--- config.mk ---
export PLATFORM = ihp-sg13g2
export DESIGN_NAME = trace_prefetch_buf
export DESIGN_NICKNAME = d
export VERILOG_FILES = /design/src/rtl/trace_pkg.sv /design/src/rtl/trace_prefetch_buf.sv
export SDC_FILE = /design/constraint.sdc
export NUM_CORES = 1
export LEC_CHECK = 0
export ABC_AREA = 1
export BUFFER_PORTS_ARGS = -buffer_cell sg13g2_buf_2
export CORE_MARGIN = 17
export CORE_UTILIZATION = 40
export DETAILED_ROUTE_END_ITERATION = 6
export GPL_ROUTABILITY_DRIVEN = 0
export MAX_ROUTING_LAYER = Metal4
export SETUP_SLACK_MARGIN = 0.15
export SLEW_MARGIN = 20
export SYNTH_ARGS = -nofsm -noshare
export SYNTH_HDL_FRONTEND = slang
export SYNTH_SLANG_ARGS = --single-unit
--- constraint.sdc ---
create_clock -name clk -period 1.39 [get_ports clk]
set_input_delay 0.278 -clock clk [delete_from_list [all_inputs] [get_ports clk]]
set_output_delay 0.278 -clock clk [all_outputs]
set_load 0.01 [all_outputs]
--- src/rtl/trace_pkg.sv ---
// rtl/trace_pkg.sv - shared types, widths and commit classifier for the commit-trace checker
package trace_pkg;

    localparam int TRACE_ENTRY_W = 55;

    typedef enum logic [2:0] {
        KIND_NOP   = 3'd0,
        KIND_REG   = 3'd1,
        KIND_LOAD  = 3'd2,
        KIND_STORE = 3'd3,
        KIND_HALT  = 3'd4
    } trace_kind_e;

    // Field order fixes the ROM image layout: kind occupies the top bits.
    // The destination register field cannot be called "reg" in SystemVerilog.
    typedef struct packed {
        trace_kind_e kind;
        logic [15:0] pc;
        logic [3:0]  dst_reg;
        logic [15:0] addr;
        logic [15:0] value;
    } trace_entry_t;

    typedef enum logic [2:0] {
        ERR_NONE     = 3'd0,
        ERR_KIND     = 3'd1,
        ERR_PC       = 3'd2,
        ERR_REG      = 3'd3,
        ERR_ADDR     = 3'd4,
        ERR_VALUE    = 3'd5,
        ERR_WATCHDOG = 3'd6,
        ERR_UNDERRUN = 3'd7
    } trace_err_e;

    // Halt wins over everything; a register write with a memory read is a load.
    function automatic trace_kind_e classify(input logic halt, input logic reg_we,
                                             input logic mem_re, input logic mem_we);
        if (halt)                 return KIND_HALT;
        else if (reg_we && mem_re) return KIND_LOAD;
        else if (reg_we)          return KIND_REG;
        else if (mem_we)          return KIND_STORE;
        else                      return KIND_NOP;
    endfunction

endpackage

--- src/rtl/trace_prefetch_buf.sv ---
// rtl/trace_prefetch_buf.sv - two-entry expected-trace prefetch FIFO with in-flight ROM read tracking
module trace_prefetch_buf
    import trace_pkg::*;
#(
    parameter int DEPTH_W = 10
) (
    input  logic               clk,
    input  logic               rst,
    input  logic               fetch_en,
    input  logic               consume,
    input  trace_entry_t       rd_data,
    output logic [DEPTH_W-1:0] rd_addr,
    output logic               rd_en,
    output trace_entry_t       head,
    output logic               empty,
    output logic               primed
);

    trace_entry_t mem [2];
    logic         rd_ptr;
    logic         wr_ptr;
    logic [1:0]   count;
    logic         inflight;
    logic         wrapped;
    logic         push;
    logic         pop;

    // A read issued last cycle returns now; an empty buffer never pops.
    assign push  = inflight;
    assign pop   = consume && (count != 2'd0);
    assign empty = (count == 2'd0);
    assign head  = mem[rd_ptr];

    // Keep buffered + in-flight entries at two, counting this cycle's pop as free space.
    assign rd_en = !rst && fetch_en && !wrapped &&
                   (({1'b0, count} + {2'b0, inflight}) < (3'd2 + {2'b0, pop}));

    // Either both slots are spoken for, or the trace is exhausted and nothing more will arrive.
    assign primed = ((count + {1'b0, inflight}) == 2'd2) || (wrapped && !inflight);

    // Pointer, occupancy, in-flight and address bookkeeping; reset drops any pending return.
    always_ff @(posedge clk) begin
        if (rst) begin
            rd_ptr   <= 1'b0;
            wr_ptr   <= 1'b0;
            count    <= 2'd0;
            inflight <= 1'b0;
            wrapped  <= 1'b0;
            rd_addr  <= '0;
        end else begin
            inflight <= rd_en;
            if (rd_en) begin
                rd_addr <= rd_addr + 1'b1;
                if (&rd_addr) wrapped <= 1'b1;
            end
            if (push) wr_ptr <= ~wr_ptr;
            if (pop)  rd_ptr <= ~rd_ptr;
            count <= count + {1'b0, push} - {1'b0, pop};
        end
    end

    // Entry storage carries no reset; occupancy alone says what is valid.
    always_ff @(posedge clk) begin
        if (push) mem[wr_ptr] <= rd_data;
    end

endmodule

==> impl_metrics.ini, run 1 <==
[clock_tree]
clockBufferDepth = 3
path_clk_slew_ns = 0.02
clk_latency_ns = 0.37
cts_tree = built
holdBufCountCts = 0
clock_sinks = 127
cts_root_buf = buf_8
htree_levels = 5
numCtsBuffers = 49

[status]
violations = fanout limit
status = finished, violations left

[worst_setup_path]
worstPathArrival_ns = 1.60
crit_required_ns = 1.62
cp_max_fo = 3
cp-start-kind = register
r2r-start = inflight
critPathLaunch = inflight
cp-end-kind = register
crit_type = reg -> reg

[die]
fp.dieH_um = 194
std_cell_rows = 41
taps = 0
die_w_um = 194
io-pin-count = 127
fp.coreArea_um2 = 24800
start_util_pct = 41.5
dieArea_um2 = 37800

[drt]
drtIter0Drc = 209
antenna_left = 0
vias_per_cell = 5.03
remaining_drc_errors = 0
via_count = 4658
post_drt_wl_per_cell_um = 22.1
drt-total-wl_um = 20500
firstDrtPassIters = 4

[pwr]
leakage_nw = 740
p_total_mw = 13.3
p_per_area_nw_per_um2 = 899
irDropWorstVdd_v = 0.0167

[synth]
synth_warnings = 1
ys_types = 23
synth_seq_cells = 127
synth.avg_cell_area_um2 = 18.0
synthCells = 571
seq_area_frac_synth_pct = 60.5
netlist_area_um2 = 10300
synth_area_leaders = dfrbpq_1 60%, o21ai_1 9.9%, mux2_1 9.7%
yosysTopAreaCellShare_pct = 60.5
synth_top_cell_by_area = dfrbpq_1

[place]
dp_slack_ns = 0.117
numPortBuffers = 126
place_hpwl_um = 15000

[global_routing]
grt_overflow = 0
antenna_found_initial = 0
grt_max_degree = 17
grt_use_total_pct = 10.1
grt_pass1_wl_um = 31800
grt_pass1_vias = 5011

[final_layout]
fillCellCount = 1306
final_nets = 986
post-route-util_pct = 59.5
insertedDiodeCount = 0
syn2layout_area_growth_pct = 43.4
drive_gt1_share_pct = 24.0

[sta]
hold_viol = 0
finalSetupViolCount = 0
rsz0062_at_grt = yes
fin_ws_ns = 0.0202
min_period_ns = 1.37
worst_clock_skew_ns = 0.00362
fin_setup_tns_ns = 0
worst_pin_slew_ns = 0.208
drv_fanout = 1
fmax_mhz = 730
fin_crit_sh_pct = 98.5
slew_violations = 0
slew_headroom_pct = 91.7

[flow_run]
drv_cap = 0

[worst_hold_path]
min_path_type = in -> reg
hp-start = rst
## logic make-up after synthesis
| kind of cell | synth area share (%) |
|---|---|
| multiplexers | 9.70 |
| other | 0.0706 |
| AND/OR/NAND/NOR | 12.4 |
| XOR/XNOR | 0.706 |
| buffers and inverters | 6.09 |
| AO/OA/AOI/OAI | 10.5 |
| flip-flops | 60.5 |
## per-layer routing
metal,GRT usage [%],vias to the layer above,wire (µm)
Metal5,-,-,0
Metal2,18.7,2080,11700
Metal3,11.4,35,8540
Metal4,0,0,253
Metal1,-,2543,-
## layout make-up
| type | instances | area [µm²] | share of cell area [%] |
|---|---|---|---|
| multi-input cells | 343 | 3450 | 23.4 |
| inverters | 67 | 370 | 2.51 |
| clock buffers | 49 | 1500 | 10.2 |
| tie cells | 127 | 922 | 6.25 |
| flip-flops and latches | 127 | 6230 | 42.2 |
| clock inverters | 1 | 5.44 | 0.0369 |
| repair buffers | 212 | 2270 | 15.4 |
## cells in the final DEF (no fill, tap or decap), types with 5 or more instances in the layout
| cell | Yosys | layout |
|---|---|---|
| buf_2 | 0 | 132 |
| tiehi | 1 | 127 |
| dfrbpq_1 | 127 | 123 |
| nand2_1 | 119 | 118 |
| o21ai_1 | 112 | 112 |
| inv_1 | 66 | 67 |
| buf_1 | 32 | 58 |
| mux2_1 | 55 | 55 |
| buf_8 | 1 | 49 |
| buf_16 | 0 | 22 |
| nor2_1 | 16 | 15 |
| a21oi_1 | 7 | 7 |
| xnor2_1 | 5 | 5 |
| nand3_1 | 5 | 5 |
## worst paths after layout
kind	depth (start not counted)	slack, ns	endpoint
min reg2reg	2	0.29	mem[0][3]
max	14	0.02	count[0]
min	2	0.08	rd_addr[4]
max reg2reg	14	0.02	count[0]
## repair_timing
| item | CTS | global route |
|---|---|---|
| setup buffers | 28 | 3 |
| endpoints found under the setup margin | 56 | 86 |
| pin swaps | 4 | 6 |
| resized for setup | 31 | 30 |
| gates cloned | 0 | 0 |
## through the flow
stage / area, µm² / hold WS [ns] / std cells
after floorplan: 11200 / 0.263 / 697
after global placement: 12500 / 0.277 / 844
after detailed placement: 12500 / 0.281 / 845
after CTS: 14500 / 0.0573 / 923
after global routing: 14700 / 0.0590 / 926
final: 14700 / 0.0808 / 926
## report_power, final
group	total (mW)	internal [mW]	switching [mW]
Sequential	6.60	6.27	0.328
Clock	4.74	3.41	1.33
Combinational	1.92	1.03	0.888
## sequential cells by signal (all words and copies together), names as in the netlist, named ones only
register,flops
wrapped,1
wr_ptr,1
rd_addr,10
mem,110
count,2
inflight,1
rd_ptr,1
## synth_stat cells
cell type,number
dfrbpq_1,127
nand2_1,119
o21ai_1,112
inv_1,66
mux2_1,55
buf_1,32
nor2_1,16
a21oi_1,7
nand3_1,5
nor3_1,5
xnor2_1,5
nor2b_1,4
nand2_2,3
nor2b_2,3
nand2b_1,2
nor2_2,2
nor3_2,2
and2_1,1
buf_8,1
inv_4,1
nand4_1,1
or2_1,1
tiehi,1
## worst max-delay path, stage by stage, from the launching register on
cell and delay (ns):
dfrbpq_2 0.20, xnor2_1 0.12, nand2_2 0.09, buf_1 0.09
buf_1 0.07, buf_1 0.06, buf_1 0.06, buf_2 0.07
buf_1 0.06, buf_2 0.07, buf_2 0.07, buf_2 0.07
buf_2 0.08, buf_1 0.06, a21oi_1 0.05
Power figures use the tool's default switching activity.
==> run 2, diff against run 1 <==
- CORE_UTILIZATION: 40 -> 50
- PLACE_DENSITY: not set -> 0.76
==> run 2 against run 1 <==
Against the previous run: the flow still finishes with violations (fanout limit); die area is 17% lower; utilization is 12 points higher; clock skew hardly changed; clock power hardly changed; maximum frequency is 4.4% higher; combinational power is 7% lower; clock-buffer cell count stayed put; wire length is 3.2% lower; sequential power hardly changed; highest routed layer unchanged; cell count is 2.7% lower.
==> impl_metrics.ini, run 2 (same netlist as run 1, synthesis figures left out) <==
[sta]
hold_viol = 0
fin_setup_tns_ns = 0
rsz0062_at_grt = yes
worst_pin_slew_ns = 0.204
fin_ws_ns = 0.0777
worst_clock_skew_ns = 0.00405
fmax_mhz = 762
drv_fanout = 1
slew_headroom_pct = 91.9
min_period_ns = 1.31
fin_crit_sh_pct = 94.4
finalSetupViolCount = 0
slew_violations = 0

[final_layout]
regMostFlops = mem
insertedDiodeCount = 0
syn2layout_area_growth_pct = 39.0
largest_reg_flops = 110
layout_common_cells = 131 x buf_2, 127 x tiehi, 124 x dfrbpq_1
reg_top3 = mem x110, rd_addr x10, count x2
drive_gt1_share_pct = 23.0
final_common_cell = buf_2
fin_area_um2 = 14300
final_nets = 961
fillCellCount = 894

[status]
violations = fanout limit
status = finished, violations left

[worst_setup_path]
cp-end-kind = output pin
worstPathArrival_ns = 1.03
reg2reg_to = rd_addr[2]
cp-start-kind = register
crit_type = reg -> out
r2r-start = count[0]
crit_required_ns = 1.11
cp_max_fo = 3
reg2reg_depth = 10
ff2ff_setup_slack_ns = 0.21
critPathLaunch = count[0]
crit_end = primed

[drt]
wl_metal3_um = 8200
dr_wl_metal4_um = 301
drtIter0Drc = 222
firstDrtPassIters = 4
vias_per_cell = 5.10
post_drt_wl_per_cell_um = 22.0
via_count = 4595
drt-total-wl_um = 19900
metal2_length_um = 11400
remaining_drc_errors = 0
antenna_left = 0

[clock_tree]
cts_tree = built
clockBufferDepth = 3
clock_sinks = 127
path_clk_slew_ns = 0.02
numCtsBuffers = 49
htree_levels = 5
clk_latency_ns = 0.36
holdBufCountCts = 0
cts_root_buf = buf_8

[global_routing]
antenna_found_initial = 0
use_metal4_pct = 0.0143
use_metal2_pct = 22.7
grt_pass1_vias = 4925
grt_pass1_wl_um = 31600
grt_use_total_pct = 12.0
grt_overflow = 0
grt-busiest-layer = Metal2
grt_max_degree = 17
use_metal3_pct = 12.9

[pwr]
p_int_mw = 10.6
irDropWorstVdd_v = 0.00997
clkPwrFrac_pct = 36.0
p_per_area_nw_per_um2 = 919
leakage_nw = 472
p_switching_mw = 2.54
seqPwrFrac_pct = 50.3
swShare_pct = 19.3
p_comb_share_pct = 13.7

[place]
numPortBuffers = 126
place_area_um2 = 12500
dp_slack_ns = 0.0662
place_hpwl_um = 14800

[flow_run]
drv_cap = 0

[die]
start_util_pct = 51.4
die_w_um = 177
io-pin-count = 127
taps = 0
fp.dieH_um = 177
std_cell_rows = 37
fp.coreArea_um2 = 20000
dieArea_um2 = 31500

[worst_hold_path]
min_path_type = in -> reg
-- run 2: layout make-up --
| type | count | area [µm²] | share of cell area [%] |
|---|---|---|---|
| Clock buffer | 49 | 1500 | 10.5 |
| Clock inverter | 1 | 5.44 | 0.0381 |
| Inverter | 67 | 370 | 2.59 |
| Multi-Input combinational cell | 343 | 3440 | 24.1 |
| Sequential cell | 127 | 6230 | 43.6 |
| Tie cell | 127 | 922 | 6.45 |
| Timing Repair Buffer | 187 | 1820 | 12.8 |
-- run 2: how the worst min path moves through the flow --
stage,startpoint,cells after the start,slack [ns],end
6_report,rst,2,0.08,rd_addr[4]
4_1_cts,rst,2,0.07,rd_addr[4]
3_3_place_gp,mem[1][16],2,0.28,mem[1][16]
5_1_grt,rst,2,0.07,rd_addr[4]
3_5_place_dp,mem[0][22],2,0.28,mem[0][22]
2_1_floorplan,rd_ptr,1,0.26,register
-- run 2: critical path, stage by stage (launching register included) --
cell	delay [ns]
dfrbpq_2	0.20
nand2_1	0.09
xnor2_1	0.14
nand2_1	0.08
o21ai_1	0.06
buf_2	0.12
-- run 2: metal layers --
layer,vias to the layer above,part of all wire (%)
Metal3,64,41
Metal2,2038,57
Metal4,0,1.5
Metal5,-,0
Metal1,2493,-
-- run 2: metrics by stage --
stage          hold slack [ns]  cells  total power [mW]  utilization [%]
2_1_floorplan            0.263    697              7.57                -
3_3_place_gp             0.276    841              8.22             62.4
3_5_place_dp             0.282    841              8.33             62.4
4_1_cts                 0.0668    899              13.2             71.3
5_1_grt                 0.0654    901              13.7             71.5
6_report                0.0824    901              13.1             71.5
-- run 2: power groups by stage --
stage          registers (mW)  clock network [mW]  logic, mW
2_1_floorplan            6.52                   0       1.05
3_3_place_gp             6.58                   0       1.63
3_5_place_dp             6.63                   0       1.69
4_1_cts                  6.61                4.78       1.80
5_1_grt                  6.68                4.97       2.00
6_report                 6.61                4.73       1.79
-- run 2: what timing repair did --
action / CTS / global route
setup buffers: 8 / 2
endpoints found under the hold margin: 0 / 0
pin swaps: 3 / 2
endpoints found under the setup margin: 53 / 62
gates resized for setup: 26 / 4
==> run 3, diff against run 2 <==
--- a/constraint.sdc
+++ b/constraint.sdc
@@ -3,2 +3,2 @@
 set_output_delay 0.278 -clock clk [all_outputs]
-set_load 0.01 [all_outputs]
+set_load 0.005 [all_outputs]
==> run 3 against run 2 <==
Against the previous run: the flow still finishes with violations (fanout limit); global-route usage is 0.11 points higher; register-to-register slack worse by 0.20 ns; wire length is 2.8% higher; sequential power about the same; clock-buffer cell count unchanged; worst setup slack worse by 0.071 ns; sequential share of layout area down 1.3 points; cell count increased by 3.1%; clock skew rose by 0.0059 ns; worst hold slack better by 0.0027 ns.
==> impl_metrics.ini, run 3 (same netlist as run 1, synthesis figures left out) <==
[status]
status = finished, violations left
violations = fanout limit

[drt]
vias_per_cell = 5.05
via_count = 4692
drt-total-wl_um = 20400
dr_wl_metal4_um = 426
metal2_length_um = 11600
routed.top_layer = Metal4
wl_metal3_um = 8370
drtIter0Drc = 270
post_drt_wl_per_cell_um = 22.0
antenna_left = 0
remaining_drc_errors = 0
firstDrtPassIters = 4

[place]
place_hpwl_um = 14700
numPortBuffers = 126
placed_cells = 843
place_area_um2 = 12500
dp_slack_ns = 0.0634

[final_layout]
syn2layout_area_growth_pct = 43.5
multi_input_area_um2 = 3450
post-route-util_pct = 73.7
drive_gt1_share_pct = 23.7
final_nets = 989
fillCellCount = 834
finalNonFillerCells = 929
reg_top3 = mem x110, rd_addr x10, count x2
insertedDiodeCount = 0
layout_common_cells = 133 x buf_2, 127 x tiehi, 123 x dfrbpq_1
regMostFlops = mem
seqCellArea_um2 = 6230
fin_area_um2 = 14800
final_common_cell = buf_2
largest_reg_flops = 110

[flow_run]
drv_cap = 0

[sta]
rsz0062_at_grt = yes
fin_hold_ws_ns = 0.0851
min_period_ns = 1.38
slew_violations = 0
fmax_mhz = 723
fin_crit_sh_pct = 99.5
drv_fanout = 1
worst_pin_slew_ns = 0.207
fin_setup_tns_ns = 0
fin_ws_ns = 0.00714
hold_viol = 0
slew_headroom_pct = 91.7
worst_clock_skew_ns = 0.00998
finalSetupViolCount = 0

[die]
io-pin-count = 127
fp.dieH_um = 177
fp.coreArea_um2 = 20000
taps = 0
start_util_pct = 51.4
std_cell_rows = 37
die_w_um = 177
dieArea_um2 = 31500

[pwr]
p_int_mw = 10.7
swShare_pct = 18.8
p_switching_mw = 2.48
irDropWorstVdd_v = 0.0135
p_total_mw = 13.2
seqPwrFrac_pct = 50.3
leakage_nw = 464
p_comb_share_pct = 13.9
p_per_area_nw_per_um2 = 892
clkPwrFrac_pct = 35.8

[worst_hold_path]
min_path_type = in -> reg

[worst_setup_path]
cp-end-kind = register
cp-start-kind = register
cp_max_fo = 3
crit_required_ns = 1.63
crit_type = reg -> reg
worstPathArrival_ns = 1.62

[clock_tree]
numCtsBuffers = 49
htree_levels = 5
clk_latency_ns = 0.37
cts_root_buf = buf_8
clock_sinks = 127
clockBufferDepth = 3
path_clk_slew_ns = 0.02
holdBufCountCts = 0
cts_tree = built

[global_routing]
grt_overflow = 0
grt_max_degree = 17
grt_pass1_wl_um = 31800
grt_use_total_pct = 12.1
antenna_found_initial = 0
grt_pass1_vias = 5020
-- run 3: path summary, 6_finish.rpt --
path | start | to | slack [ns] | cells past startpoint
setup / recovery | count[0] | rd_addr[9] | 0.007 | 14
hold / removal | rst | rd_addr[4] | 0.09 | 2
setup reg to reg | count[0] | rd_addr[9] | 0.007 | 14
hold reg to reg | mem[0][25] | mem[0][25] | 0.29 | 2
-- run 3: cell type report --
| class | count | area share (%) |
|---|---|---|
| Sequential cell | 127 | 42.2 |
| Timing Repair Buffer | 215 | 15.4 |
| Clock inverter | 1 | 0.0369 |
| Inverter | 67 | 2.51 |
| Multi-Input combinational cell | 343 | 23.4 |
| Clock buffer | 49 | 10.2 |
| Tie cell | 127 | 6.25 |
-- run 3: what timing repair did --
item,CTS,global route
pin swaps,4,6
setup buffers,34,2
setup endpoints to repair,56,68
gates resized for setup,30,28
-- run 3: critical path: stages (launching register included) --
cell and delay, ns:
dfrbpq_2 0.20, nand2_2 0.07, xnor2_1 0.14, nand2_2 0.07, buf_1 0.08, buf_1 0.07, buf_1 0.07, buf_1 0.07
buf_1 0.07, buf_1 0.07, buf_2 0.08, nand4_1 0.09, nand2_1 0.05, nand2_1 0.05, nor2b_1 0.07
-- run 3: power groups by stage --
stage          Combinational (mW)  Sequential, mW  Clock (mW)
5_1_grt                      2.04            6.69        4.96
3_3_place_gp                 1.54            6.59           0
2_1_floorplan               0.961            6.52           0
4_1_cts                      1.74            6.61        4.77
6_report                     1.82            6.62        4.72
3_5_place_dp                 1.60            6.64           0
-- run 3: metal layers --
metal,global-route usage (%),vias to the layer above
Metal1,-,2540
Metal2,23.1,2075
Metal3,12.9,77
Metal4,0,0
Metal5,-,-
